[src/rtl/aes_inv_sub_addkey_if.sv]
// aes_inv_sub_addkey_if: valid/ready handshake bundle for the inverse sub/addkey stage
interface aes_inv_sub_addkey_if;
  logic         in_valid;
  logic         in_ready;
  logic [127:0] state_in;
  logic [127:0] round_key;
  logic         out_valid;
  logic         out_ready;
  logic [127:0] state_out;
  logic         busy;
  modport master (output in_valid, state_in, round_key, out_ready,
                  input  in_ready, out_valid, state_out, busy);
  modport slave  (input  in_valid, state_in, round_key, out_ready,
                  output in_ready, out_valid, state_out, busy);
endinterface

[src/rtl/aes_inv_sub_addkey.sv]
// aes_inv_sub_addkey: InvShiftRows -> byte-serial InvSubBytes -> AddRoundKey
module aes_inv_sub_addkey #(
  parameter int BYTES_PER_CYCLE = 1
) (
  input logic clk,
  input logic rst_n,
  aes_inv_sub_addkey_if.slave io
);
  localparam int NG = 16 / BYTES_PER_CYCLE;
  localparam int CW = NG > 1 ? $clog2(NG) : 1;
  typedef enum logic [1:0] {IDLE, SUB, OUT} state_t;
  state_t state_q, state_d;
  logic [CW-1:0] cnt;
  logic [0:15][7:0] work, key, subbed;
  function automatic logic [7:0] gf_mul(logic [7:0] a, logic [7:0] b);
    logic [7:0] p, x;
    p = '0;
    x = a;
    for (int i = 0; i < 8; i++) begin
      p = b[i] ? p ^ x : p;
      x = {x[6:0], 1'b0} ^ (x[7] ? 8'h1b : 8'h00);
    end
    return p;
  endfunction
  // x^254 is the multiplicative inverse in GF(2^8) and maps 0 to 0
  function automatic logic [7:0] gf_inv(logic [7:0] x);
    logic [7:0] sq, r;
    sq = gf_mul(x, x);
    r  = sq;
    for (int i = 0; i < 6; i++) begin
      sq = gf_mul(sq, sq);
      r  = gf_mul(r, sq);
    end
    return r;
  endfunction
  function automatic logic [7:0] inv_sbox(logic [7:0] x);
    return gf_inv({x[6:0], x[7]} ^ {x[4:0], x[7:5]} ^ {x[1:0], x[7:2]} ^ 8'h05);
  endfunction
  // row r rotates right by r: out[r][c] = in[r][(c-r) mod 4]
  function automatic logic [0:15][7:0] inv_shift_rows(logic [0:15][7:0] s);
    logic [0:15][7:0] r;
    for (int b = 0; b < 16; b++)
      r[b] = s[b % 4 + 4 * (((b / 4) - (b % 4) + 4) % 4)];
    return r;
  endfunction
  assign io.in_ready  = state_q == IDLE;
  assign io.busy      = state_q != IDLE;
  assign io.out_valid = state_q == OUT;
  assign io.state_out = work;
  // current lane group substituted and keyed, other bytes untouched
  always_comb begin
    subbed = work;
    for (int k = 0; k < BYTES_PER_CYCLE; k++)
      subbed[4'(int'(cnt) * BYTES_PER_CYCLE + k)] =
        inv_sbox(work[4'(int'(cnt) * BYTES_PER_CYCLE + k)]) ^ key[4'(int'(cnt) * BYTES_PER_CYCLE + k)];
  end
  // next state: accept in IDLE, leave SUB after last group, leave OUT on out_ready
  always_comb begin
    state_d = state_q;
    state_d = state_q == IDLE ? (io.in_valid ? SUB : IDLE) :
              state_q == SUB  ? (cnt == CW'(NG - 1) ? OUT : SUB) :
              (io.out_ready ? IDLE : OUT);
  end
  // state, counter and datapath registers
  always_ff @(posedge clk or negedge rst_n) begin
    if (!rst_n) begin
      state_q <= IDLE;
      cnt     <= '0;
      work    <= '0;
      key     <= '0;
    end else begin
      state_q <= state_d;
      if (state_q == IDLE && io.in_valid) begin
        work <= inv_shift_rows(io.state_in);
        key  <= io.round_key;
        cnt  <= '0;
      end else if (state_q == SUB) begin
        work <= subbed;
        cnt  <= state_d == OUT ? '0 : cnt + 1'b1;
      end
    end
  end
endmodule
[src/flat_wrapper.sv]
// flat-port wrapper written by rule: the top's interface ports become plain ports
module aes_inv_sub_addkey_flat 
#(
  parameter int BYTES_PER_CYCLE = 1
)
  (clk, rst_n, io_in_valid, io_state_in, io_round_key, io_out_ready, io_in_ready, io_out_valid, io_state_out, io_busy);
  aes_inv_sub_addkey_if io_i ();
  input logic clk;
  input logic rst_n;
  input wire logic [$bits(io_i.in_valid)-1:0] io_in_valid;
  input wire logic [$bits(io_i.state_in)-1:0] io_state_in;
  input wire logic [$bits(io_i.round_key)-1:0] io_round_key;
  input wire logic [$bits(io_i.out_ready)-1:0] io_out_ready;
  output wire logic [$bits(io_i.in_ready)-1:0] io_in_ready;
  output wire logic [$bits(io_i.out_valid)-1:0] io_out_valid;
  output wire logic [$bits(io_i.state_out)-1:0] io_state_out;
  output wire logic [$bits(io_i.busy)-1:0] io_busy;
  assign io_i.in_valid = io_in_valid;
  assign io_i.state_in = io_state_in;
  assign io_i.round_key = io_round_key;
  assign io_i.out_ready = io_out_ready;
  assign io_in_ready = io_i.in_ready;
  assign io_out_valid = io_i.out_valid;
  assign io_state_out = io_i.state_out;
  assign io_busy = io_i.busy;
  aes_inv_sub_addkey #(.BYTES_PER_CYCLE(BYTES_PER_CYCLE)) u_core (.clk(clk), .rst_n(rst_n), .io(io_i));
endmodule
[config.mk]
export PLATFORM = ihp-sg13g2
export DESIGN_NAME = aes_inv_sub_addkey_flat
export DESIGN_NICKNAME = d
export VERILOG_FILES = /design/src/rtl/aes_inv_sub_addkey_if.sv /design/src/rtl/aes_inv_sub_addkey.sv /design/src/flat_wrapper.sv
export SDC_FILE = /design/constraint.sdc
export NUM_CORES = 1
export LEC_CHECK = 0
export BUFFER_PORTS_ARGS = -buffer_cell sg13g2_buf_4
export CAP_MARGIN = 20
export CORE_AREA = 18 18 286 342
export CTS_CLUSTER_SIZE = 4
export DETAILED_ROUTE_END_ITERATION = 8
export DIE_AREA = 0 0 304 360
export PLACE_DENSITY = 0.79
export SYNTH_ARGS = -nofsm -noshare
export SYNTH_HDL_FRONTEND = slang
export SYNTH_SLANG_ARGS = --single-unit
[constraint.sdc]
create_clock -name clk -period 16.25 [get_ports clk]
set_clock_uncertainty 0.05 [all_clocks]
set_input_delay 0.8125 -clock clk [delete_from_list [all_inputs] [get_ports clk]]
set_output_delay 0.8125 -clock clk [all_outputs]
set_load 0.01 [all_outputs]
[ihp-sg13g2_excerpts/config.mk]
# Some lines of ihp-sg13g2/config.mk
# A value set with ?= is a default, which the design's own settings replace.
export DONT_USE_CELLS += \
sg13g2_lgcp_1 \
sg13g2_sighold \
sg13g2_slgcp_1 \
sg13g2_dfrbp_2
export IO_PLACER_V ?= Metal2
export IO_PLACER_H ?= Metal3
export CORE_MARGIN ?= 17.5
export PLACE_DENSITY ?= 0.65
export MIN_ROUTING_LAYER    ?= Metal2
export MAX_ROUTING_LAYER    ?= Metal5
[ihp-sg13g2_excerpts/tech.lef]
# Some lines of ihp-sg13g2/lef/sg13g2_tech.lef
LAYER Metal2
  TYPE ROUTING ;
  DIRECTION VERTICAL ;
  PITCH 0.48 ;
  WIDTH 0.20 ;
END Metal2
LAYER Metal3
  TYPE ROUTING ;
  DIRECTION HORIZONTAL ;
  PITCH 0.42 ;
  WIDTH 0.20 ;
END Metal3
LAYER Metal4
  TYPE ROUTING ;
  DIRECTION VERTICAL ;
  PITCH 0.48 ;
  WIDTH 0.20 ;
END Metal4
LAYER Metal5
  TYPE ROUTING ;
  DIRECTION HORIZONTAL ;
  PITCH 0.42 ;
  WIDTH 0.20 ;
END Metal5
# Some lines of ihp-sg13g2/lef/sg13g2_stdcell.lef
SITE CoreSite
  CLASS CORE ;
  SIZE 0.48 BY 3.78 ;
END CoreSite
[ihp-sg13g2_excerpts/setRC.tcl]
# Some lines of ihp-sg13g2/setRC.tcl
# Resistance in kohm and capacitance in pF, per um of wire. Final timing uses extracted values instead.
set_layer_rc -layer Metal2 -resistance 2.53519E-03 -capacitance 1.69121E-04
set_layer_rc -layer Metal3 -resistance 1.54329E-03 -capacitance 1.82832E-04
set_layer_rc -layer Metal4 -resistance 6.31424E-04 -capacitance 1.66454E-04
set_layer_rc -layer Metal5 -resistance 6.84051E-04 -capacitance 8.57431E-05
set_wire_rc -signal -resistance 2.07259E-03 -capacitance 1.73072E-04
set_wire_rc -clock -resistance 2.48603E-03 -capacitance 1.44812E-04
[ihp-sg13g2_excerpts/cells.lib]
/* Parts of the Liberty data used for synthesis and timing (excerpt, values as in the source).
   Cells: for some kinds of gate, the type with the most total area after synthesis. Some cells of
   the worst setup path after layout are included. Some of that path's arcs have their delay table,
   in full. Where several tables fit an arc's edges, the slowest sets its delay; tables that set no
   delay on this path are left out. Everything else is left out. */
/* ihp-sg13g2/lib/sg13g2_stdcell_typ_1p20V_25C.lib */
library (sg13g2_stdcell_typ_1p20V_25C) {
  delay_model : table_lookup;
  capacitive_load_unit (1,pf);
  leakage_power_unit : "1pW";
  time_unit : "1ns";
  voltage_unit : "1V";
  nom_temperature : 25;
  nom_voltage : 1.2;
  operating_conditions (sg13g2_stdcell_typ_1p20V_25C) {
    process : 1;
    temperature : 25;
    voltage : 1.2;
  }
  lu_table_template (TIMING_DELAY_7x7ds1) {
    variable_1 : input_net_transition;
    variable_2 : total_output_net_capacitance;
  }
  cell (sg13g2_buf_1) {
    area : 7.2576;
    pin (X) {
      direction : "output";
      function : "A";
      max_capacitance : 0.3;
      timing () {
        related_pin : "A";
        timing_sense : positive_unate;
        timing_type : combinational;
        cell_rise (TIMING_DELAY_7x7ds1) {
          index_1 ("0.0186, 0.0966, 0.174, 0.3294, 0.6408, 1.263, 2.5074");
          index_2 ("0.001, 0.0234, 0.039, 0.0648, 0.108, 0.18, 0.3");
          values ( \
            "0.0497009, 0.115315, 0.158891, 0.230819, 0.350969, 0.551218, 0.884669", \
            "0.0829743, 0.149228, 0.192875, 0.26469, 0.385024, 0.585176, 0.91895", \
            "0.103788, 0.170779, 0.214343, 0.286279, 0.406452, 0.606907, 0.940268", \
            "0.132908, 0.202704, 0.246186, 0.317797, 0.437829, 0.63809, 0.971759", \
            "0.172056, 0.249008, 0.292117, 0.363637, 0.483223, 0.683356, 1.01661", \
            "0.224761, 0.315172, 0.358203, 0.429152, 0.5489, 0.747993, 1.08054", \
            "0.295565, 0.406667, 0.45348, 0.525325, 0.64542, 0.845755, 1.1786" \
          );
        }
      }
    }
    pin (A) {
      direction : "input";
      capacitance : 0.00226339;
      rise_capacitance : 0.00229273;
      fall_capacitance : 0.00223405;
    }
  }
  cell (sg13g2_dfrbpq_1) {
    area : 48.9888;
    cell_leakage_power : 510.516;
    pin (Q) {
      direction : "output";
      function : "IQ";
      max_capacitance : 0.3;
    }
    pin (CLK) {
      direction : "input";
      capacitance : 0.00276968;
      rise_capacitance : 0.00296935;
      fall_capacitance : 0.00253673;
    }
    pin (D) {
      direction : "input";
      capacitance : 0.00141962;
      rise_capacitance : 0.00140953;
      fall_capacitance : 0.00142972;
    }
    pin (RESET_B) {
      direction : "input";
      capacitance : 0.00508666;
      rise_capacitance : 0.00509659;
      fall_capacitance : 0.00507838;
    }
    ff (IQ,IQN) {
      clear : "RESET_B'";
      clocked_on : "CLK";
      next_state : "D";
    }
  }
  cell (sg13g2_mux2_1) {
    area : 18.144;
    cell_leakage_power : 246.339;
    pin (X) {
      direction : "output";
      function : "(!S*A0)+(S*A1)";
      max_capacitance : 0.3;
      timing () {
        related_pin : "S";
        timing_sense : positive_unate;
        timing_type : combinational;
        when : "(!A0 * A1)";
        cell_rise (TIMING_DELAY_7x7ds1) {
          index_1 ("0.0186, 0.0966, 0.174, 0.3294, 0.6408, 1.263, 2.5074");
          index_2 ("0.001, 0.0234, 0.039, 0.0648, 0.108, 0.18, 0.3");
          values ( \
            "0.0808728, 0.150152, 0.193838, 0.265669, 0.385407, 0.584785, 0.916762", \
            "0.113414, 0.183284, 0.227079, 0.298858, 0.418772, 0.617998, 0.949924", \
            "0.136715, 0.207691, 0.251577, 0.32345, 0.443238, 0.642549, 0.974643", \
            "0.171314, 0.244714, 0.288712, 0.360701, 0.480434, 0.679789, 1.01169", \
            "0.219989, 0.299167, 0.343024, 0.41516, 0.53493, 0.734569, 1.06642", \
            "0.282658, 0.373902, 0.418993, 0.490737, 0.610973, 0.810027, 1.14211", \
            "0.36298, 0.472968, 0.520724, 0.594256, 0.714521, 0.914576, 1.24661" \
          );
        }
      }
    }
    pin (A0) {
      direction : "input";
      capacitance : 0.00278055;
      rise_capacitance : 0.00282301;
      fall_capacitance : 0.00273808;
    }
    pin (A1) {
      direction : "input";
      capacitance : 0.00288461;
      rise_capacitance : 0.0029269;
      fall_capacitance : 0.00284232;
    }
    pin (S) {
      direction : "input";
      capacitance : 0.00505031;
      rise_capacitance : 0.00509659;
      fall_capacitance : 0.00500403;
    }
  }
  cell (sg13g2_nand3_1) {
    area : 9.072;
    pin (Y) {
      direction : "output";
      function : "!(A*B*C)";
      max_capacitance : 0.3;
      timing () {
        related_pin : "B";
        timing_sense : negative_unate;
        timing_type : combinational;
        cell_fall (TIMING_DELAY_7x7ds1) {
          index_1 ("0.0186, 0.0966, 0.174, 0.3294, 0.6408, 1.263, 2.5074");
          index_2 ("0.001, 0.0234, 0.039, 0.0648, 0.108, 0.18, 0.3");
          values ( \
            "0.0533148, 0.188643, 0.281644, 0.435409, 0.692412, 1.12095, 1.83511", \
            "0.0793009, 0.223065, 0.316535, 0.470481, 0.727995, 1.15692, 1.87092", \
            "0.0964369, 0.254611, 0.349713, 0.504202, 0.761771, 1.19054, 1.9057", \
            "0.119542, 0.308527, 0.411013, 0.569884, 0.82877, 1.25777, 1.97299", \
            "0.151558, 0.395689, 0.514605, 0.689952, 0.960926, 1.39386, 2.10871", \
            "0.19783, 0.52577, 0.675432, 0.886294, 1.19177, 1.65365, 2.38264", \
            "0.268195, 0.709684, 0.911292, 1.18024, 1.55747, 2.09096, 2.88425" \
          );
        }
      }
    }
    pin (A) {
      direction : "input";
      capacitance : 0.00287977;
      rise_capacitance : 0.00291574;
      fall_capacitance : 0.0028438;
    }
    pin (B) {
      direction : "input";
      capacitance : 0.00300949;
      rise_capacitance : 0.00311491;
      fall_capacitance : 0.00290407;
    }
    pin (C) {
      direction : "input";
      capacitance : 0.00297917;
      rise_capacitance : 0.00310025;
      fall_capacitance : 0.00285809;
    }
  }
  cell (sg13g2_nor2_1) {
    area : 7.2576;
    cell_leakage_power : 82.9235;
    pin (Y) {
      direction : "output";
      function : "!(A+B)";
      max_capacitance : 0.3;
    }
    pin (A) {
      direction : "input";
      capacitance : 0.00304068;
      rise_capacitance : 0.00301218;
      fall_capacitance : 0.00306918;
    }
    pin (B) {
      direction : "input";
      capacitance : 0.00291906;
      rise_capacitance : 0.00299277;
      fall_capacitance : 0.00284534;
    }
  }
  cell (sg13g2_xnor2_1) {
    area : 14.5152;
    cell_leakage_power : 194.767;
    pin (Y) {
      direction : "output";
      function : "!(A^B)";
      max_capacitance : 0.3;
    }
    pin (A) {
      direction : "input";
      capacitance : 0.00562179;
      rise_capacitance : 0.00565498;
      fall_capacitance : 0.0055886;
    }
    pin (B) {
      direction : "input";
      capacitance : 0.00508831;
      rise_capacitance : 0.00510961;
      fall_capacitance : 0.00506701;
    }
  }
}
======== Use of the excerpt's cells after synthesis ========
instances and area
  cell              count  area of all instances (µm²)
  dfrbpq_1          262    12,835.1
  xnor2_1           519    7,533.4
  mux2_1            292    5,298.0
  nor2_1            319    2,315.2
  buf_1             200    1,451.5
  nand3_1           121    1,097.7
  other types (34)  1,677  18,862.1
  total             3,390  49,393.0

======== Worst setup path after layout, arc by arc ========
With extracted wires. A load is pins plus wire; the timer also models wire resistance, so a delay can differ from the table's value at that load.
start of the path
  kind .................................... reg-to-reg
  launch clock arrival .................... 0.3128 ns
arc by arc
  cell            pins      edges         wire delay to the input (ns)  input slew (ns)  fanout  load capacitance (pF)  cell delay (ns)
  dfrbpq_1        CLK -> Q  rise -> rise  0.0000                        0.0198           7       0.0375                 0.2610
  buf_1           A -> X    rise -> rise  0.0005                        0.1571           8       0.0555                 0.2547
  buf_1           A -> X    rise -> rise  0.0010                        0.2304           8       0.0409                 0.2310
  buf_1           A -> X    rise -> rise  0.0002                        0.1724           6       0.0296                 0.1875
  buf_1           A -> X    rise -> rise  0.0003                        0.1273           7       0.0329                 0.1842
  mux2_1          S -> X    rise -> rise  0.0005                        0.1401           2       0.0110                 0.1581
  a221oi_1        A2 -> Y   rise -> fall  0.0001                        0.0613           2       0.0112                 0.1197
  nor4_2          A -> Y    fall -> rise  0.0001                        0.1246           3       0.0211                 0.2639
  and2_1          B -> X    rise -> rise  0.0005                        0.2348           7       0.0371                 0.2444
  xnor2_1         B -> Y    rise -> rise  0.0006                        0.1581           7       0.0607                 0.4590
  xnor2_1         B -> Y    rise -> rise  0.0007                        0.5190           6       0.0299                 0.4136
  xnor2_1         A -> Y    rise -> rise  0.0002                        0.3450           6       0.0473                 0.4457
  (+35 left out)  --        --            --                            --               --      --                     --
  xnor2_1         A -> Y    rise -> rise  0.0001                        0.0968           1       0.0070                 0.1225
  xnor2_1         B -> Y    rise -> rise  0.0001                        0.0930           1       0.0064                 0.1152
  xnor2_1         A -> Y    rise -> rise  0.0000                        0.0896           2       0.0095                 0.1312
  buf_1           A -> X    rise -> rise  0.0001                        0.1127           8       0.0457                 0.2153
  xor2_1          A -> X    rise -> rise  0.0014                        0.1912           6       0.0292                 0.3036
  xnor2_1         B -> Y    rise -> rise  0.0005                        0.2762           8       0.0477                 0.4372
  nor2_1          B -> Y    rise -> fall  0.0003                        0.4354           1       0.0085                 0.1274
  xnor2_1         B -> Y    fall -> fall  0.0001                        0.0981           2       0.0116                 0.1486
  and3_1          C -> X    fall -> fall  0.0002                        0.0944           2       0.0109                 0.1327
  o21ai_1         A1 -> Y   fall -> rise  0.0001                        0.0453           8       0.0502                 0.4178
  nand3_1         B -> Y    rise -> fall  0.0018                        0.5105           1       0.0135                 0.2610
  a22oi_1         B1 -> Y   fall -> rise  0.0003                        0.1961           1       0.0093                 0.1704
at the end point
  arrival time ............................ 13.9040 ns
  data required time ...................... 16.3643 ns
  path slack .............................. 2.4603 ns

==> metrics.md <==
| Metric | Value |
|---|---|
| Nets | `4021` |
| H-tree Lvls | `4` |
| Ys Warns | `1` |
| First-pass GRT wire length | `207000 microns` |
| Pin count of the biggest net entering global routing | `17` |
| RSZ-0062 raised after global routing | `no` |
| CTS Root Cell | `buf_16` |
| Vias in the first global route | `26700` |
| Total gr overflow | `0` |
| Routed WL | `140000 microns` |
| Total of max-cap violations | `0` |
| GPL Wtd Cong | `0.661` |
| Clock sinks | `262` |
| Wl on Metal2 | `62500 microns` |
| Tap cells | `0` |
| Violated checks | `fanout limit` |
| Critical Path End Type | `register` |
| Die Ht | `360 microns` |
| Filler cell count | `3896` |
| Count leader, synth | `xnor2_1` |
| Crit path launch type | `register` |
| Yosys cell types | `40` |
| IO Pins | `391` |
| Slew margin rel. | `0.631` |
| Seq. cell area | `12800 sq um` |
| Synth Cell Area | `49400 sq um` |
| Largest area contributor in the netlist | `dfrbpq_1` |
| Initial core utilization | `0.575` |
| Status | `finished, violations left` |
| Synth Instances | `3390` |
| Pre-Repair DR Iteration Count | `5` |
| Crit path max fanout | `8` |
| Via density | `7.30` |
| Synth Register Bits | `262` |
| Period utilization | `0.849` |
| WL/cell | `37.0 microns` |
| Final hold vios | `0` |
| Multi-input gate area | `31900 sq um` |
| Cell family with most CP delay | `XOR/XNOR gates` |
| Number of hold buffers added after CTS | `0` |
| Port Buf Inserts | `390` |
| Share of cells above drive strength 1 | `0.142` |
| Minimum clock period | `13790 ps` |
| Cts bufs inserted | `83` |
| Detailed Route Iter0 Violations | `2727` |
| Most used cell, CP | `xnor2_1` |
| Worst-margin pin slew | `924 ps` |
| WP buf/inv | `7` |
| Width of the die | `304 microns` |
| Final setup vio count | `0` |
| Initial antenna violation count | `0` |
| Max Clk Rate | `72.5 MHz` |
| Critical path type | `register to register` |
| Later-pin clock latency in the skew report | `320 ps` |
| Site row count | `85` |
| Setup TNS | `0 ps` |
| Synth cell count leaders | `519 x xnor2_1, 319 x nor2_1, 292 x mux2_1` |
| Ys flop type | `dfrbpq_1` |
| Metal3 wire length | `61300 microns` |
| Die ar. | `109000 sq um` |
| Main area contributors after synthesis | `dfrbpq_1 26%, xnor2_1 15%, mux2_1 11%, nor2_1 4.7%, mux4_1 3.9%` |
| HP Class | `register to register` |
| Critical Path AT | `13900 ps` |
| CTS tree | `done` |
| Mean Syn Cell Area | `14.6 sq um` |
| Clock slew at reported path FFs | `20 ps` |
| Final Max Tran Viols | `0` |
| Slowest stage delay, CP | `460 ps` |
| Crit-path slowest cell | `xnor2_1` |
| Syn_nets | `3650` |
| Total track usage | `0.162` |
| Post CTS Setup Buffer Count | `0` |
| Max-fanout violation count | `1` |
| Max clock buf depth | `3` |
| Area Overhead vs Synth | `16.3%` |
| WP data required | `16360 ps` |
| ANT cells | `0` |
| Yosys top cell area share | `0.260` |
| DP HPWL | `105000 microns` |
| Core ar. | `85900 sq um` |
| Post-CTS Resized | `0` |
| Vias | `27500` |
| Residual DRC | `0` |
| Wire length on Metal4 | `14600 microns` |
| Final ANT Viol Nets | `0` |
| Sequential area share after synthesis | `0.260` |
## cells by family after synthesis
group | after synthesis | share of synthesized area
AOI/OAI and AO/OA | 569 | 0.119
buffers and inverters | 491 | 0.0946
xor gates and xnor gates | 623 | 0.183
and+or+nand+nor | 1102 | 0.197
DFF | 262 | 0.260
muxes | 343 | 0.146
## sequential cells by signal (all words and copies together) (netlist names)
| name | count |
|---|---|
| u_core.key | 128 |
| u_core.state_q | 2 |
| u_core.io.state_out | 128 |
| u_core.cnt | 4 |
## area by class of cell
class                      instances  share of cell area
clock buffer                      97              0.0766
clock inverter                     1            0.000126
inverter                          75             0.00723
multi-input combinational       2637               0.555
sequential                       262               0.223
timing repair buffer             702               0.138
## per-stage QoR
step	cells	worst slack (ps)	instance area, sq um	hold slack (ps)	util
final	3774	2460	57500	264	0.669
after global routing	3774	1350	57500	271	0.669
after CTS	3774	2830	57500	266	0.669
after detailed placement	3676	3220	53100	260	0.618
after global placement	3676	3420	53100	258	0.618
after floorplan	3390	7330	49400	249	-
## layer usage
layer,global-route usage,share of wire,vias to the layer above
Metal2,0.388,0.45,12900
Metal1,-,-,12600
Metal4,0.0196,0.10,90
Metal3,0.251,0.44,1947
Metal5,0.00389,0.010,-
## path summary, 6_finish.rpt
path / endpoint / startpoint / cells after the start / slack (ps)
worst max-delay path: u_core.io.state_out[79] / u_core.cnt[1] / 58 / 2460
worst min-delay path: u_core.key[85] / u_core.key[85] / 1 / 260
worst max register to register: u_core.io.state_out[79] / u_core.cnt[1] / 58 / 2460
worst min register to register: u_core.key[85] / u_core.key[85] / 1 / 260
max in group asynchronous: u_core.io.state_out[38] / rst_n / 6 / 14040
min in group asynchronous: u_core.key[53] / rst_n / 1 / 660
## worst reg2reg max path, delay by kind of cell (launching register included)
family / cells / stage delay, ps
buf+inv: 7 / 1590
compound gates: 9 / 1780
simple gates: 17 / 3060
mux: 2 / 350
xor+xnor: 23 / 6540
flops: 1 / 260
## cells in the final DEF, fill, tap and decap left out, types with 8 or more instances in the layout
cell      Yosys  final
buf_4        74    390
nand2b_1     29     29
nand3_1     121    121
a21o_1       50     50
or3_1        32     32
nand2_1     233    233
or4_1        14     14
mux2_1      292    292
buf_1       200    312
nor4_1       31     31
nor4_2       11     11
xor2_1      104    104
mux4_1       50     50
buf_16        3     97
o21ai_1     191    191
and2_1       54     54
nor3_2        8      8
and4_1       14     14
and3_1       14     14
xnor2_1     519    519
nand3b_1     16     16
inv_1        71     71
nor3_1      102    102
nor2_1      319    319
a21oi_1     154    154
nor2b_1      24     24
a21oi_2       8      8
or2_1        36     36
dfrbpq_1    262    262
a22oi_1     107    107
a221oi_1     59     59
nand4_1      28     28
Power is left out: the tool's default activity adds up to more than one toggle a clock period on the data nets, which glitch-free logic cannot reach.
